File: config.mk
export PLATFORM = ihp-sg13g2
export DESIGN_NAME = scalar_wb_queue_flat
export DESIGN_NICKNAME = d
export VERILOG_FILES = /design/src/rtl/scalar_wb_queue_pkg.sv /design/src/rtl/scalar_wb_queue_if.sv /design/src/rtl/scalar_wb_queue_fifo.sv /design/src/rtl/scalar_wb_queue.sv /design/src/flat_wrapper.sv
export SDC_FILE = /design/constraint.sdc
export NUM_CORES = 1
export LEC_CHECK = 0
export BUFFER_PORTS_ARGS = -buffer_cell sg13g2_buf_2
export CAP_MARGIN = 20
export CORE_MARGIN = 17
export CORE_UTILIZATION = 45
export DETAILED_ROUTE_END_ITERATION = 8
export MAX_ROUTING_LAYER = Metal4
export PLACE_DENSITY_LB_ADDON = 0.15
export SKIP_LAST_GASP = 1
export SYNTH_ARGS = -nofsm -noshare
export SYNTH_HDL_FRONTEND = slang
export SYNTH_SLANG_ARGS = --single-unit
File: constraint.sdc
create_clock -name clk -period 1.3 [get_ports clk]
set_input_delay 0.26 -clock clk [delete_from_list [all_inputs] [get_ports clk]]
set_output_delay 0.26 -clock clk [all_outputs]
set_load 0.03 [all_outputs]
File: src/rtl/scalar_wb_queue_pkg.sv
// scalar_wb_pkg: default widths and the entry layout shared by the scalar
// writeback queue, its interface and its users.
package scalar_wb_pkg;

    localparam int DATA_WIDTH   = 48;
    localparam int ADDRESSWIDTH = 4;
    localparam int DEPTH        = 8;

    // One pending register-file write: destination register and result.
    typedef struct packed {
        logic [ADDRESSWIDTH-1:0] addr;
        logic [DATA_WIDTH-1:0]   data;
    } wb_entry_t;

    // Occupancy counter width; it must be able to hold DEPTH itself.
    function automatic int count_width(input int depth);
        return $clog2(depth) + 1;
    endfunction

    // Number of results accepted in one cycle (0..2).
    function automatic logic [1:0] push_count(input logic push_a, input logic push_b);
        return {1'b0, push_a} + {1'b0, push_b};
    endfunction

endpackage

File: src/rtl/scalar_wb_queue_if.sv
// scalar_wb_queue_if: result inputs from execute/memory, the register-file
// write port and queue occupancy. Build option WB_BYPASS_EN adds the two
// forwarding lookup ports used by decode.
interface scalar_wb_queue_if #(
    parameter int DATA_WIDTH   = scalar_wb_pkg::DATA_WIDTH,
    parameter int ADDRESSWIDTH = scalar_wb_pkg::ADDRESSWIDTH,
    parameter int DEPTH        = scalar_wb_pkg::DEPTH
);

    logic                      alu_valid;
    logic [ADDRESSWIDTH-1:0]   alu_addr;
    logic [DATA_WIDTH-1:0]     alu_data;
    logic                      mem_valid;
    logic [ADDRESSWIDTH-1:0]   mem_addr;
    logic [DATA_WIDTH-1:0]     mem_data;
    logic                      in_ready;
    logic                      wb_we;
    logic [ADDRESSWIDTH-1:0]   wb_wa;
    logic [DATA_WIDTH-1:0]     wb_wd;
    logic [$clog2(DEPTH):0]    count;
`ifdef WB_BYPASS_EN
    logic [ADDRESSWIDTH-1:0]   byp_ra1;
    logic [ADDRESSWIDTH-1:0]   byp_ra2;
    logic                      byp_hit1;
    logic                      byp_hit2;
    logic [DATA_WIDTH-1:0]     byp_data1;
    logic [DATA_WIDTH-1:0]     byp_data2;
`endif

    // Producer / consumer side (pipeline stages and register file).
    modport master (
        output alu_valid, alu_addr, alu_data, mem_valid, mem_addr, mem_data,
`ifdef WB_BYPASS_EN
        output byp_ra1, byp_ra2,
        input  byp_hit1, byp_hit2, byp_data1, byp_data2,
`endif
        input  in_ready, wb_we, wb_wa, wb_wd, count
    );

    // Queue side.
    modport slave (
        input  alu_valid, alu_addr, alu_data, mem_valid, mem_addr, mem_data,
`ifdef WB_BYPASS_EN
        input  byp_ra1, byp_ra2,
        output byp_hit1, byp_hit2, byp_data1, byp_data2,
`endif
        output in_ready, wb_we, wb_wa, wb_wd, count
    );

endinterface

File: src/rtl/scalar_wb_queue_fifo.sv
// scalar_wb_fifo: storage for the writeback queue. Two write ports (port A is
// the older result when both write), one read port at the head, wrapping
// pointers and an occupancy count. Full/empty are judged from the count.
// With WB_BYPASS_EN the raw slots and head pointer are exported for lookup.
module scalar_wb_fifo #(
    parameter int DATA_WIDTH   = scalar_wb_pkg::DATA_WIDTH,
    parameter int ADDRESSWIDTH = scalar_wb_pkg::ADDRESSWIDTH,
    parameter int DEPTH        = scalar_wb_pkg::DEPTH
) (
    input  logic                      clk,
    input  logic                      rst,
    input  logic                      push_a,
    input  logic [ADDRESSWIDTH-1:0]   a_addr,
    input  logic [DATA_WIDTH-1:0]     a_data,
    input  logic                      push_b,
    input  logic [ADDRESSWIDTH-1:0]   b_addr,
    input  logic [DATA_WIDTH-1:0]     b_data,
    input  logic                      pop,
    output logic [ADDRESSWIDTH-1:0]   head_addr,
    output logic [DATA_WIDTH-1:0]     head_data,
`ifdef WB_BYPASS_EN
    output logic [$clog2(DEPTH)-1:0]  head_ptr,
    output logic [ADDRESSWIDTH-1:0]   ent_addr [DEPTH],
    output logic [DATA_WIDTH-1:0]     ent_data [DEPTH],
`endif
    output logic [$clog2(DEPTH):0]    count
);
    import scalar_wb_pkg::*;

    localparam int PW = $clog2(DEPTH);
    localparam int CW = count_width(DEPTH);

    logic [ADDRESSWIDTH-1:0] addr_r [DEPTH];
    logic [DATA_WIDTH-1:0]   data_r [DEPTH];
    logic [PW-1:0]           head_r;
    logic [PW-1:0]           tail_r;
    logic [CW-1:0]           count_r;
    logic [PW-1:0]           tail_b_s;
    logic [1:0]              push_cnt_s;

    // Port B lands right behind port A when both write, otherwise at the tail.
    always_comb begin
        push_cnt_s = push_count(push_a, push_b);
        tail_b_s   = tail_r + PW'(push_a);
    end

    // Slot storage; not reset because occupancy alone decides what is live.
    always_ff @(posedge clk) begin
        if (push_a) begin
            addr_r[tail_r] <= a_addr;
            data_r[tail_r] <= a_data;
        end
        if (push_b) begin
            addr_r[tail_b_s] <= b_addr;
            data_r[tail_b_s] <= b_data;
        end
    end

    // Pointers and occupancy; pointers wrap naturally at the power-of-two depth.
    always_ff @(posedge clk) begin
        if (rst) begin
            head_r  <= {PW{1'b0}};
            tail_r  <= {PW{1'b0}};
            count_r <= {CW{1'b0}};
        end else begin
            head_r  <= head_r + PW'(pop);
            tail_r  <= tail_r + PW'(push_cnt_s);
            count_r <= count_r + CW'(push_cnt_s) - CW'(pop);
        end
    end

    assign head_addr = addr_r[head_r];
    assign head_data = data_r[head_r];
    assign count     = count_r;

`ifdef WB_BYPASS_EN
    assign head_ptr = head_r;

    // Expose every slot to the forwarding search in the top level.
    always_comb begin
        for (int i = 0; i < DEPTH; i++) begin
            ent_addr[i] = addr_r[i];
            ent_data[i] = data_r[i];
        end
    end
`endif

endmodule

File: src/rtl/scalar_wb_queue.sv
// scalar_wb_queue: in-order writeback queue that owns the single write port
// (we3/wa3/wd3) of the scalar register file. Up to two results per cycle are
// accepted (ALU before load), one is retired per cycle, unconditionally.
// Build option: WB_BYPASS_EN adds two combinational forwarding lookups that
// return the youngest queued value for a register.
module scalar_wb_queue #(
    parameter int DATA_WIDTH   = scalar_wb_pkg::DATA_WIDTH,
    parameter int ADDRESSWIDTH = scalar_wb_pkg::ADDRESSWIDTH,
    parameter int DEPTH        = scalar_wb_pkg::DEPTH
) (
    input  logic             clk,
    input  logic             rst,
    scalar_wb_queue_if.slave bus
);
    import scalar_wb_pkg::*;

    localparam int CW = count_width(DEPTH);

    logic [CW-1:0]           count_s;
    logic                    in_ready_s;
    logic                    alu_push_s;
    logic                    mem_push_s;
    logic                    pop_s;
    logic [ADDRESSWIDTH-1:0] head_addr_s;
    logic [DATA_WIDTH-1:0]   head_data_s;
    logic                    wb_we_s;
    logic [ADDRESSWIDTH-1:0] wb_wa_s;
    logic [DATA_WIDTH-1:0]   wb_wd_s;

`ifdef WB_BYPASS_EN
    localparam int PW = $clog2(DEPTH);

    logic [PW-1:0]           head_ptr_s;
    logic [ADDRESSWIDTH-1:0] ent_addr_s [DEPTH];
    logic [DATA_WIDTH-1:0]   ent_data_s [DEPTH];
    logic                    hit1_s;
    logic                    hit2_s;
    logic [DATA_WIDTH-1:0]   data1_s;
    logic [DATA_WIDTH-1:0]   data2_s;
`endif

    // Admission needs room for two results and looks only at registered
    // occupancy, so ready never depends on this cycle's valids or pop.
    always_comb begin
        in_ready_s = (count_s <= CW'(DEPTH - 2));
        alu_push_s = bus.alu_valid & in_ready_s;
        mem_push_s = bus.mem_valid & in_ready_s;
        pop_s      = (count_s != {CW{1'b0}}) & ~rst;
    end

    scalar_wb_fifo #(
        .DATA_WIDTH   (DATA_WIDTH),
        .ADDRESSWIDTH (ADDRESSWIDTH),
        .DEPTH        (DEPTH)
    ) u_fifo (
        .clk       (clk),
        .rst       (rst),
        .push_a    (alu_push_s),
        .a_addr    (bus.alu_addr),
        .a_data    (bus.alu_data),
        .push_b    (mem_push_s),
        .b_addr    (bus.mem_addr),
        .b_data    (bus.mem_data),
        .pop       (pop_s),
        .head_addr (head_addr_s),
        .head_data (head_data_s),
`ifdef WB_BYPASS_EN
        .head_ptr  (head_ptr_s),
        .ent_addr  (ent_addr_s),
        .ent_data  (ent_data_s),
`endif
        .count     (count_s)
    );

    // Present the head to the register file whenever one exists; a cycle in
    // reset writes nothing, so discarded entries can never reach the file.
    always_comb begin
        if (pop_s) begin
            wb_we_s = 1'b1;
            wb_wa_s = head_addr_s;
            wb_wd_s = head_data_s;
        end else begin
            wb_we_s = 1'b0;
            wb_wa_s = {ADDRESSWIDTH{1'b0}};
            wb_wd_s = {DATA_WIDTH{1'b0}};
        end
    end

    assign bus.in_ready = in_ready_s;
    assign bus.wb_we    = wb_we_s;
    assign bus.wb_wa    = wb_wa_s;
    assign bus.wb_wd    = wb_wd_s;
    assign bus.count    = count_s;

`ifdef WB_BYPASS_EN
    // Walk live slots oldest to youngest so the last match seen is the youngest;
    // the head being retired this cycle still counts as live.
    always_comb begin
        logic [PW-1:0] idx;
        logic          live;
        logic          m1;
        logic          m2;
        idx     = head_ptr_s;
        live    = 1'b0;
        m1      = 1'b0;
        m2      = 1'b0;
        hit1_s  = 1'b0;
        hit2_s  = 1'b0;
        data1_s = {DATA_WIDTH{1'b0}};
        data2_s = {DATA_WIDTH{1'b0}};
        for (int i = 0; i < DEPTH; i++) begin
            idx     = head_ptr_s + PW'(i);
            live    = (CW'(i) < count_s);
            m1      = live && (ent_addr_s[idx] == bus.byp_ra1);
            m2      = live && (ent_addr_s[idx] == bus.byp_ra2);
            hit1_s  = hit1_s | m1;
            hit2_s  = hit2_s | m2;
            data1_s = m1 ? ent_data_s[idx] : data1_s;
            data2_s = m2 ? ent_data_s[idx] : data2_s;
        end
    end

    assign bus.byp_hit1  = hit1_s;
    assign bus.byp_hit2  = hit2_s;
    assign bus.byp_data1 = data1_s;
    assign bus.byp_data2 = data2_s;
`endif

endmodule

File: src/flat_wrapper.sv
// flat-port wrapper written by rule: the top's interface ports become plain ports
module scalar_wb_queue_flat import scalar_wb_pkg::*;
#(
    parameter int DATA_WIDTH   = scalar_wb_pkg::DATA_WIDTH,
    parameter int ADDRESSWIDTH = scalar_wb_pkg::ADDRESSWIDTH,
    parameter int DEPTH        = scalar_wb_pkg::DEPTH
)
  (clk, rst, bus_alu_valid, bus_alu_addr, bus_alu_data, bus_mem_valid, bus_mem_addr, bus_mem_data, bus_in_ready, bus_wb_we, bus_wb_wa, bus_wb_wd, bus_count);
  scalar_wb_queue_if #(.DATA_WIDTH(DATA_WIDTH), .ADDRESSWIDTH(ADDRESSWIDTH), .DEPTH(DEPTH)) bus_i ();
  input  logic clk;
  input  logic rst;
  input wire logic [$bits(bus_i.alu_valid)-1:0] bus_alu_valid;
  input wire logic [$bits(bus_i.alu_addr)-1:0] bus_alu_addr;
  input wire logic [$bits(bus_i.alu_data)-1:0] bus_alu_data;
  input wire logic [$bits(bus_i.mem_valid)-1:0] bus_mem_valid;
  input wire logic [$bits(bus_i.mem_addr)-1:0] bus_mem_addr;
  input wire logic [$bits(bus_i.mem_data)-1:0] bus_mem_data;
  output wire logic [$bits(bus_i.in_ready)-1:0] bus_in_ready;
  output wire logic [$bits(bus_i.wb_we)-1:0] bus_wb_we;
  output wire logic [$bits(bus_i.wb_wa)-1:0] bus_wb_wa;
  output wire logic [$bits(bus_i.wb_wd)-1:0] bus_wb_wd;
  output wire logic [$bits(bus_i.count)-1:0] bus_count;
  assign bus_i.alu_valid = bus_alu_valid;
  assign bus_i.alu_addr = bus_alu_addr;
  assign bus_i.alu_data = bus_alu_data;
  assign bus_i.mem_valid = bus_mem_valid;
  assign bus_i.mem_addr = bus_mem_addr;
  assign bus_i.mem_data = bus_mem_data;
  assign bus_in_ready = bus_i.in_ready;
  assign bus_wb_we = bus_i.wb_we;
  assign bus_wb_wa = bus_i.wb_wa;
  assign bus_wb_wd = bus_i.wb_wd;
  assign bus_count = bus_i.count;
  scalar_wb_queue #(.DATA_WIDTH(DATA_WIDTH), .ADDRESSWIDTH(ADDRESSWIDTH), .DEPTH(DEPTH)) u_core (.clk(clk), .rst(rst), .bus(bus_i));
endmodule
[Word-level counts from Yosys, hierarchy flattened]
Memories as Yosys holds them, arrays and structs flattened. A register that Yosys moved wholly into a read port is not among the register bits.
Cells that the tools add are included.
Storage, ports and cells
  output and inout bits: 58
  input port bits: 108
  register bits: 10
  memories: 2
  RAM bits: 416
Memory list
  u_core.u_fifo.data_r: depth 8, width 48, rd ports 1, clocked after Yosys merged registers in 1, write ports 2, line scalar_wb_queue_fifo.sv:34  | logic [DATA_WIDTH-1:0] data_r [DEPTH];
  u_core.u_fifo.addr_r: depth 8, width 4, rd ports 1, clocked after Yosys merged registers in 1, write ports 2, line scalar_wb_queue_fifo.sv:33  | logic [ADDRESSWIDTH-1:0] addr_r [DEPTH];
Cells by class
  mux-type cells: 9
  reductions and logical operators: 1
  $lt $le $gt $ge: 1
  $add $sub $neg: 6
  bitwise operators: 4
Operators by type and width (number)
  $mux 48: 1
  $add 3x1->3: 2
  $mux 3: 2
  $mux 1: 5
  $add 4x2->4: 1
  $le 4x3->1 const B: 1
  $mux 4: 1
  $reduce_bool 4->1: 1
  $sub 4x1->4: 1
  $add 3x2->3: 1
  $and 1x1->1: 3
  $add 1x1->2: 1
  $not 1->1: 1

[Depth between registers and ports, before layout]
Gate-level depths: netlist (run 1).
  depth in word-level cells: 5
  depth in mapped cells: 11
  mapped depth without buffers: 6

[Hierarchy]
Synthesis (run 1) repeated with hierarchy kept, for this count alone.
Unflattened totals
  cell total of the unflattened synthesis: 2328
  area, all modules: 42265.4 µm²
By module, submodules not included
  scalar_wb_fifo: cells an instance 2204, seq. area each 20869.2 µm², area an instance 41236.6 µm², instances 1
  scalar_wb_queue: cells an instance 124, seq. area each 0.0 µm², area an instance 1028.8 µm², instances 1

[Worst setup path after synthesis (run 1)]
Ideal clock, no wire load.
  path kind: register to register
  from: register u_core.u_fifo.count_r[1], in the netlist u_core.u_fifo.count[1]
  to: memory u_core.u_fifo.addr_r[6][1]
  stages on the path, launching flop included: 12
  data required time: 1.174 ns
  slack: -0.053 ns
  setup time: 0.126 ns
  arrival: 1.227 ns
  cell sequence: dfrbpq_1 -> buf_8 -> nand3_1 -> buf_8 -> nand3_1 -> buf_4 -> nor2_1 -> buf_8 -> or2_2 -> buf_16 -> buf_16 -> o21ai_1
RTL lines
  from (decl): line scalar_wb_queue_fifo.sv:37  | logic [CW-1:0] count_r;
  from (signal assigned): line scalar_wb_queue_fifo.sv:64  | count_r <= {CW{1'b0}};
  from (signal assigned): line scalar_wb_queue_fifo.sv:68  | count_r <= count_r + CW'(push_cnt_s) - CW'(pop);
  to (decl): line scalar_wb_queue_fifo.sv:33

==> results of run 1 <==
-- cells in the mapped netlist (all sizes together) --
library cell	count	area [sq um]
a21o	2	25.4
or2	8	81.6
nor2	18	142
mux2	1	18.1
xor2	3	43.5
or4	1	14.5
dfrbpq	426	20900
nand2	115	846
a221oi	1	14.5
o21ai	421	3820
nand3	8	72.6
tiehi	1	7.26
or3	1	12.7
xnor2	5	72.6
and3	2	25.4
and2	53	481
nand4	3	32.7
nand2b	55	499
nand3b	1	12.7
a21oi	111	1010
nor2b	5	52.6
a22oi	366	3970
nor3	7	85.3
mux4	104	3960
inv	371	2020
buf	313	4670
nor4	2	32.7
-- power by group through the flow --
stage               Combinational, W  Sequential [W]  Clock, W
floorplan                    0.00873          0.0272         0
global placement              0.0122          0.0280         0
detailed placement            0.0124          0.0281         0
CTS                           0.0141          0.0280    0.0115
global route                  0.0162          0.0284    0.0119
finish                        0.0150          0.0280    0.0115
-- cell families (layout without fill, tap and decap cells) --
| family | count (synthesis) | after routing | synth area share |
|---|---|---|---|
| mux | 105 | 105 | 0.0928 |
| buf+inv | 684 | 1081 | 0.156 |
| simple gates | 279 | 279 | 0.0557 |
| other cells | 1 | 426 | 0.000169 |
| xor+xnor | 8 | 8 | 0.00271 |
| compound gates | 901 | 901 | 0.206 |
| flops | 426 | 426 | 0.487 |
-- flip-flops by register name (all words and copies together) (netlist names) --
| name | flops |
|---|---|
| u_core.u_fifo.addr_r | 32 |
| u_core.u_fifo.count | 4 |
| u_core.u_fifo.head_r | 3 |
| u_core.u_fifo.data_r | 384 |
| u_core.u_fifo.tail_r | 3 |
-- layer usage --
metal | global-route usage | vias up | wire, microns
Metal1 | - | 9993 | -
Metal2 | 0.292 | 9738 | 57000
Metal3 | 0.192 | 750 | 48900
Metal4 | 0.00510 | 0 | 5210
Metal5 | - | - | 0
-- worst max-delay path by stage --
stage | start | end | cells past startpoint
finish | u_core.u_fifo.head_r[2] | bus_wb_wa[3] | 7
global route | u_core.u_fifo.head_r[2] | bus_wb_wd[45] | 7
CTS | u_core.u_fifo.head_r[2] | bus_wb_wd[2] | 7
detailed placement | bus_alu_valid | u_core.u_fifo.data_r[0][6] | 10
global placement | bus_alu_valid | u_core.u_fifo.data_r[0][6] | 10
floorplan | u_core.u_fifo.count[1] | u_core.u_fifo.addr_r[6][1] | 11
-- final cells by class --
class / instances / area, sq um
Sequential cell: 426 / 20900
Timing Repair Buffer: 644 / 12800
Inverter: 371 / 2030
Multi-Input combinational cell: 1293 / 15800
Tie cell: 426 / 3090
Clock buffer: 66 / 2990
Fill cell: 4632 / 36800
-- timing repair --
action,4_1_cts,5_1_grt
setup buffers,65,40
hold buffers,0,0
pin swaps,83,70
gates resized for setup,281,160
endpoints found under the setup margin,418,471
-- stage by stage --
stage	total power, W	setup slack, ns	instance area, sq um
global route	0.0566	-0.394	57500
finish	0.0545	-0.296	57500
CTS	0.0536	-0.339	55700
global placement	0.0402	-0.228	49500
detailed placement	0.0406	-0.287	49500
floorplan	0.0359	0.0110	46000
-- worst max-delay path, delay by kind of cell (launching register included) --
| kind | cells | cell delay [ns] |
|---|---|---|
| AND/OR/NAND/NOR | 1 | 0.08 |
| AO/OA/AOI/OAI | 1 | 0.13 |
| multiplexers | 1 | 0.19 |
| flip-flops | 1 | 0.23 |
| buffers and inverters | 4 | 0.39 |
==> results by group, run 1 <==
Setup path
  – Reg2reg path depth: 9
  – R2R Path End: u_core.u_fifo.data_r[1][17]
  – Setup crit start kind: flip-flop
  – CP max stage cell: dfrbpq_2
  – Most common cell type on the critical path: buf_16
  – R2R setup slack: -0.16 ns
  – Worst endpoint required time: 1.04 ns
  – Max incr delay on CP: 0.23 ns
  – Setup Crit Path Kind: flip-flop to output port
  – Critical path data arrival time: 1.34 ns
  – R2R Path Start: u_core.u_fifo.tail_r[0]
  – Crit-path max FO: 8
  – CP endpoint kind: output port
  – CP Cell Sequence: buf_16, buf_2, buf_16, mux4_1, nand2b_1, a21oi_2, buf_8

CTS
  – Clk buf depth: 3
  – Sink Count: 426
  – Cts bufs inserted: 63
  – CTS root buffer: buf_16
  – Clk slew on worst S/H paths: 0.02 ns
  – H-tree levels: 3
  – Clock Latency Late Sink: 0.30 ns
  – TritonCTS clock tree: built

Floorplanning
  – Initial Util: 0.455
  – Core Area: 94400 sq um
  – Die height: 343 microns
  – Ports: 166
  – Cell Rows: 81
  – Chip width: 343 microns
  – TAP cells: 0
  – Die ar.: 117000 sq um

Timing
  – # setup viols final: 425
  – Fin. Hold Viols: 0
  – RSZ-0062 raised after global routing: yes
  – Setup TNS: -45.16 ns
  – Peak Freq: 626 MHz
  – Worst-margin pin slew: 0.236 ns
  – Fin crit period: 1.60 ns
  – Final Slew Violations: 0
  – Setup slack after layout: -0.296 ns
  – Setup Skew: 0.00561 ns
  – Hold_ws: 0.195 ns
  – Slew headroom: 0.906
  – Crit share post-route: 1.23
  – Max-fanout violation count: 0

Finish
  – Final nets: 3333
  – Final Util: 0.610
  – Leading cell type in the layout, fill and taps excluded: tiehi
  – P&R area growth vs syn: 34.0%
  – Most frequent cells in the layout: 426 x tiehi, 421 x o21ai_1, 420 x dfrbpq_1
  – Antenna cells: 0
  – Layout Cells excl Fill: 3226
  – Fraction of layout cells with a size suffix above 1: 0.220

GRT
  – Vias in the first global route: 20700
  – First-pass GRT wire length: 162 mm
  – Total GRT Usage: 0.165
  – Largest net degree at the start of global routing: 9
  – Gr ovfl total: 0
  – Antenna violations before repair: 0

Power
  – Switch Pwr: 0.0134 W
  – P_leak: 2880 nW
  – Seq pwr share: 0.514
  – Comb power frac: 0.275
  – Switching Share: 0.246
  – Clk network pwr share: 0.210
  – Peak supply drop: 0.0400 V
  – Cell Pwr Density: 948 nW/um^2
  – Pint: 0.0411 W

Placement
  – HPWL after detailed placement: 80.5 mm
  – Gpl congestion: 0.605
  – Placed Cells: 3064
  – Input/output buffers: 165

Synthesis
  – Syn. warnings: 1
  – #FFs+latches synth: 426
  – Synthesized cell area: 42900 sq um
  – Post-synth cell types: 38
  – Avg Synthesized Cell Area: 17.8 sq um
  – Seq/Total Area, Yosys: 0.487
  – Cell count after synthesis: 2404

Route
  – Total wire length: 111 mm
  – 1st-pass router iterations: 5
  – Drt drc: 0
  – Post-DR vias/cell: 6.35
  – WL/cell: 34.5 microns
  – Final ANT Viol Nets: 0
  – Vias: 20500
  – Initial DRC count: 1315

Status
  – Status: complete, but fails checks
  – Violated checks: setup timing

Hold path
  – HP Start: rst
  – Min-delay worst type: primary input to flip-flop
  – WHS Path Cells: 3
  – Worst Hold Path EP: u_core.u_fifo.count[1]

Run
  – Max Cap Viol: 0
Note: power is estimated with default switching activity, not from simulation.
==> inputs of run 2 (changes only) <==
--- a/config.mk
+++ b/config.mk
@@ -10,6 +10,7 @@
 export CORE_MARGIN = 17
 export CORE_UTILIZATION = 45
 export DETAILED_ROUTE_END_ITERATION = 8
+export GPL_TIMING_DRIVEN = 0
 export MAX_ROUTING_LAYER = Metal4
 export PLACE_DENSITY_LB_ADDON = 0.15
 export SKIP_LAST_GASP = 1
==> run 2 against run 1 <==
Compared with the run above: the run still ends with setup timing unresolved; clock-buffer cell count is the same; via count increased by 5.3%; final cell count rose by 2.4%; critical endpoint is now bus_wb_wa[0]; sequential power is essentially flat; clock power hardly changed; largest power group unchanged; cell area up 4.2%; routed wire length is 12% higher; die area is the same; worst hold slack better by 0.029 ns; critical path type unchanged.
==> results by group, run 2 (same netlist as run 1, synthesis figures left out) <==
Setup path
  – CP endpoint kind: output port
  – Critical path data arrival time: 1.52 ns
  – Crit-path max FO: 8
  – Most common cell type on the critical path: buf_8
  – CP bufs+invs: 6
  – CP Cell Sequence: buf_1, buf_8, buf_16, buf_16, buf_8, mux4_1, nand2_2, a21oi_2, buf_8
  – Setup crit start kind: flip-flop
  – Setup Crit Path Kind: flip-flop to output port
  – CP max stage cell: dfrbpq_2
  – Top delay family on crit path: buffers and inverters
  – Max incr delay on CP: 0.24 ns
  – Worst endpoint required time: 1.04 ns

Route
  – WL/cell: 37.5 microns
  – Total wire length: 124 mm
  – Initial DRC count: 1590
  – 1st-pass router iterations: 4
  – Vias: 21600
  – Wire length on Metal2: 60.3 mm
  – Max layer used: Metal4
  – Final ANT Viol Nets: 0
  – Metal3 wire length: 54.0 mm
  – Drt drc: 0
  – Post-DR vias/cell: 6.52
  – Metal4 wire length: 9.68 mm

Power
  – P_leak: 2820 nW
  – Peak supply drop: 0.0221 V
  – Comb power frac: 0.296
  – Total Power: 0.0559 W
  – Seq pwr share: 0.499
  – Switching Share: 0.251
  – Switch Pwr: 0.0140 W
  – Pint: 0.0419 W
  – Cell Pwr Density: 932 nW/um^2
  – Clk network pwr share: 0.205

CTS
  – Clock Latency Late Sink: 0.29 ns
  – Clk buf depth: 3
  – H-tree levels: 3
  – Cts bufs inserted: 63
  – Sink Count: 426
  – Hold Buf Count CTS: 0
  – TritonCTS clock tree: built
  – Clk slew on worst S/H paths: 0.03 ns
  – CTS root buffer: buf_16

Finish
  – Final Util: 0.635
  – Max FFs per register: 384
  – Final nets: 3411
  – Leading cell type in the layout, fill and taps excluded: tiehi
  – Antenna cells: 0
  – P&R area growth vs syn: 39.7%
  – Largest Register: u_core.u_fifo.data_r
  – Most frequent cells in the layout: 426 x tiehi, 421 x o21ai_1, 417 x dfrbpq_1
  – Fraction of layout cells with a size suffix above 1: 0.251
  – Layout Cells excl Fill: 3304

Placement
  – HPWL after detailed placement: 88.8 mm
  – Input/output buffers: 59
  – Gpl congestion: 0.598
  – Placed Cells: 3058

Floorplanning
  – Chip width: 343 microns
  – Die ar.: 117000 sq um
  – Initial Util: 0.455
  – Ports: 166
  – TAP cells: 0
  – Cell Rows: 81
  – Die height: 343 microns
  – Core Area: 94400 sq um

Timing
  – Setup slack after layout: -0.482 ns
  – Setup TNS: -102.03 ns
  – Fin. Hold Viols: 0
  – Setup Skew: 0.00818 ns
  – # setup viols final: 466
  – Fin crit period: 1.78 ns
  – Peak Freq: 561 MHz
  – Worst-margin pin slew: 0.287 ns
  – RSZ-0062 raised after global routing: yes
  – Slew headroom: 0.886
  – Final Slew Violations: 0
  – Max-fanout violation count: 0
  – Crit share post-route: 1.37

GRT
  – Gr ovfl total: 0
  – First-pass GRT wire length: 174 mm
  – Vias in the first global route: 21300
  – Antenna violations before repair: 0
  – Largest net degree at the start of global routing: 9
  – Total GRT Usage: 0.181

Status
  – Status: complete, but fails checks
  – Violated checks: setup timing

Run
  – Max Cap Viol: 0

Hold path
  – Min-delay worst type: primary input to flip-flop
-- run 2: cell types whose count changed in the layout (fill, tap and decap cells not counted), moves of 2 or more --
cell / change
nand2_2: +11
nand2_1: -11
buf_4: +3
dfrbpq_1: -3
nor2b_2: +2
buf_8: +22
nor2b_1: -2
a21oi_2: +24
dfrbpq_2: +3
buf_2: +20
a21oi_1: -24
buf_16: +33
-- run 2: power by group through the flow --
| stage | clock network, W | logic [W] | registers (W) |
|---|---|---|---|
| floorplan | 0 | 0.00873 | 0.0272 |
| global placement | 0 | 0.0116 | 0.0277 |
| detailed placement | 0 | 0.0122 | 0.0279 |
| CTS | 0.0114 | 0.0156 | 0.0278 |
| global route | 0.0119 | 0.0176 | 0.0282 |
| finish | 0.0115 | 0.0165 | 0.0279 |
-- run 2: tightest hold or removal path, cell delays in order --
cell     delay [ns]
buf_2          0.10
a22oi_1        0.08
o21ai_1        0.05
-- run 2: stage by stage --
| stage | area, sq um | hold WS, ns | setup slack, ns |
|---|---|---|---|
| after global routing | 59900 | 0.183 | -0.524 |
| after floorplan | 46000 | 0.262 | 0.0110 |
| after detailed placement | 47800 | 0.276 | -1.11 |
| final | 59900 | 0.224 | -0.482 |
| after global placement | 46500 | 0.272 | -0.530 |
| after CTS | 57800 | 0.159 | -0.470 |
-- run 2: final cells by class --
class,count,area [sq um]
flip-flops and latches,426,20900
inverters,371,2050
clock buffers,66,2990
fillers,4331,34400
tie cells,426,3090
multi-input cells,1293,15900
plain buffers,285,5390
repair buffers,437,9600
-- run 2: worst paths after layout --
kind / start / endpoint / slack [ns] / depth (start not counted)
hold / removal: bus_alu_data[44] / u_core.u_fifo.data_r[1][44] / 0.22 / 3
setup / recovery: u_core.u_fifo.head_r[2] / bus_wb_wa[0] / -0.48 / 9
hold reg to reg: u_core.u_fifo.data_r[3][4] / u_core.u_fifo.data_r[3][4] / 0.28 / 2
setup reg to reg: u_core.u_fifo.count[3] / u_core.u_fifo.data_r[2][19] / -0.36 / 15
-- run 2: repair_timing --
item	4_1_cts	5_1_grt
gates resized for setup	775	209
endpoints found under the hold margin	0	0
endpoints found under the setup margin	478	466
pin swaps	101	69
setup buffers	155	62
-- run 2: layer usage --
layer | track usage | vias to the layer above
Metal5 | - | -
Metal4 | 0.0113 | 0
Metal3 | 0.210 | 1138
Metal2 | 0.313 | 10300
Metal1 | - | 10100
==> inputs of run 3 (changes only) <==
--- a/config.mk
+++ b/config.mk
@@ -7,6 +7,7 @@
 export LEC_CHECK = 0
 export BUFFER_PORTS_ARGS = -buffer_cell sg13g2_buf_2
 export CAP_MARGIN = 20
+export CORE_ASPECT_RATIO = 1.5
 export CORE_MARGIN = 17
 export CORE_UTILIZATION = 45
 export DETAILED_ROUTE_END_ITERATION = 8
==> run 3 against run 2 <==
Compared with the run above: the run still ends with setup timing unresolved; final cell count shrank 2.4%; die area grew 0.37%; critical path type unchanged; clock skew shrank 0.0037 ns.
==> results by group, run 3 (same netlist as run 1, synthesis figures left out) <==
Setup path
  – Crit-path max FO: 8
  – Setup Crit Path Kind: flip-flop to output port
  – R2R Path End: u_core.u_fifo.data_r[3][44]
  – R2R Path Start: u_core.u_fifo.count[2]
  – Most common cell type on the critical path: buf_16
  – CP Cell Sequence: buf_8, buf_16, buf_16, buf_16, buf_16, mux4_1, nand2_2, a21oi_2, buf_8
  – R2R setup slack: -0.31 ns
  – Reg2reg path depth: 14
  – Worst endpoint required time: 1.04 ns
  – CP max stage cell: mux4_1
  – CP endpoint kind: output port
  – Critical path data arrival time: 1.44 ns
  – Max incr delay on CP: 0.25 ns
  – Setup crit start kind: flip-flop

Timing
  – Fin. Hold Viols: 0
  – Peak Freq: 589 MHz
  – RSZ-0062 raised after global routing: yes
  – Crit share post-route: 1.31
  – Fin crit period: 1.70 ns
  – Worst-margin pin slew: 0.265 ns
  – Final Slew Violations: 0
  – # setup viols final: 440
  – Setup Skew: 0.00452 ns
  – Max-fanout violation count: 0
  – Slew headroom: 0.894
  – Setup slack after layout: -0.398 ns

GRT
  – First-pass GRT wire length: 170 mm
  – Vias in the first global route: 20500
  – Total GRT Usage: 0.177
  – Largest net degree at the start of global routing: 11
  – Gr ovfl total: 0
  – GR Util Metal3: 0.179
  – GRT Max-Usage Layer: Metal2
  – Antenna violations before repair: 0
  – GR Util Metal4: 0.0156
  – Metal2 GRT Util: 0.336

Power
  – Cell Pwr Density: 971 nW/um^2
  – Peak supply drop: 0.0161 V
  – P_leak: 2880 nW

CTS
  – Clk slew on worst S/H paths: 0.03 ns
  – CTS root buffer: buf_16
  – Clk buf depth: 3
  – TritonCTS clock tree: built
  – Sink Count: 426
  – Hold Buf Count CTS: 0
  – Clock Latency Late Sink: 0.29 ns
  – Cts bufs inserted: 63
  – H-tree levels: 3

Route
  – Metal3 wire length: 46.8 mm
  – Total wire length: 121 mm
  – 1st-pass router iterations: 5
  – Wire length on Metal2: 64.1 mm
  – Vias: 21200
  – Final ANT Viol Nets: 0
  – Post-DR vias/cell: 6.57
  – Metal4 wire length: 10.4 mm
  – WL/cell: 37.6 microns
  – Initial DRC count: 1851
  – Drt drc: 0

Placement
  – Placed Cells: 3056
  – Gpl congestion: 0.664
  – Dpl cell area: 47800 sq um
  – HPWL after detailed placement: 90.0 mm
  – Input/output buffers: 59

Finish
  – Antenna cells: 0
  – Final nets: 3331
  – Register area: 20900 sq um
  – Multi-input gate area: 15900 sq um
  – Layout Cells excl Fill: 3224
  – Fraction of layout cells with a size suffix above 1: 0.227
  – Leading cell type in the layout, fill and taps excluded: tiehi
  – Max FFs per register: 384
  – Fillers: 4664
  – Post-Layout Inst Area: 56700 sq um
  – Largest Register: u_core.u_fifo.data_r
  – P&R area growth vs syn: 32.2%
  – Most frequent cells in the layout: 426 x tiehi, 421 x o21ai_1, 418 x dfrbpq_1

Floorplanning
  – Initial Util: 0.456
  – TAP cells: 0
  – Cell Rows: 99
  – Ports: 166
  – Chip width: 286 microns
  – Die height: 412 microns
  – Core Area: 94100 sq um
  – Die ar.: 118000 sq um

Hold path
  – Min-delay worst type: primary input to flip-flop
  – Worst Hold Path EP: u_core.u_fifo.data_r[2][14]
  – HP Start: bus_alu_data[14]
  – WHS Path Cells: 3

Run
  – Max Cap Viol: 0

Status
  – Violated checks: setup timing
  – Status: complete, but fails checks
-- run 3: repair_timing --
| item | 4_1_cts | 5_1_grt |
|---|---|---|
| setup buffers | 63 | 51 |
| pin swaps | 58 | 66 |
| endpoints found under the setup margin | 478 | 471 |
| resized for setup | 433 | 279 |
-- run 3: layer usage --
metal   up-vias  share of wire
Metal5        -              0
Metal4        0          0.086
Metal3     1086           0.39
Metal2    10100           0.53
Metal1     9978              -
-- run 3: stage by stage --
stage / total power [W] / hold slack [ns] / TNS, ns / setup WS, ns / util
6_report: 0.0551 / 0.233 / -70.74 / -0.398 / 0.603
5_1_grt: 0.0570 / 0.173 / -110.47 / -0.487 / 0.603
4_1_cts: 0.0536 / 0.177 / -94.48 / -0.434 / 0.577
3_5_place_dp: 0.0403 / 0.276 / -257.12 / -1.05 / 0.507
3_3_place_gp: 0.0393 / 0.271 / -61.85 / -0.573 / 0.494
2_1_floorplan: 0.0359 / 0.262 / 0 / 0.0110 / -
-- run 3: report_power, final --
| group | internal, W | switching [W] |
|---|---|---|
| sequential | 0.0258 | 0.00204 |
| combinational | 0.00800 | 0.00775 |
| clock | 0.00738 | 0.00411 |
| total | 0.0412 | 0.0139 |
-- run 3: layout make-up --
class | instances | area share
Multi-Input combinational cell | 1293 | 0.280
Tie cell | 426 | 0.0545
Sequential cell | 426 | 0.368
Inverter | 371 | 0.0359
Clock buffer | 66 | 0.0528
Timing Repair Buffer | 342 | 0.114
Buffer | 300 | 0.0943
-- run 3: worst max path at each step --
stage                             from                          to  slack (ns)  depth (start not counted)
2_1_floorplan   u_core.u_fifo.count[1]  u_core.u_fifo.addr_r[6][1]        0.01                         11
3_3_place_gp   u_core.u_fifo.head_r[1]               bus_wb_wd[21]       -0.57                          6
3_5_place_dp   u_core.u_fifo.head_r[2]               bus_wb_wd[29]       -1.05                          9
4_1_cts        u_core.u_fifo.head_r[2]               bus_wb_wd[29]       -0.43                          9
5_1_grt        u_core.u_fifo.head_r[2]               bus_wb_wd[32]       -0.49                          9
6_report       u_core.u_fifo.head_r[2]               bus_wb_wd[42]       -0.40                          9
-- run 3: worst max-delay path, delay by kind of cell (launching register included) --
family / cells / cell delay, ns
flip-flops: 1 / 0.18
buffers and inverters: 6 / 0.51
AO/OA/AOI/OAI: 1 / 0.12
multiplexers: 1 / 0.25
AND/OR/NAND/NOR: 1 / 0.07
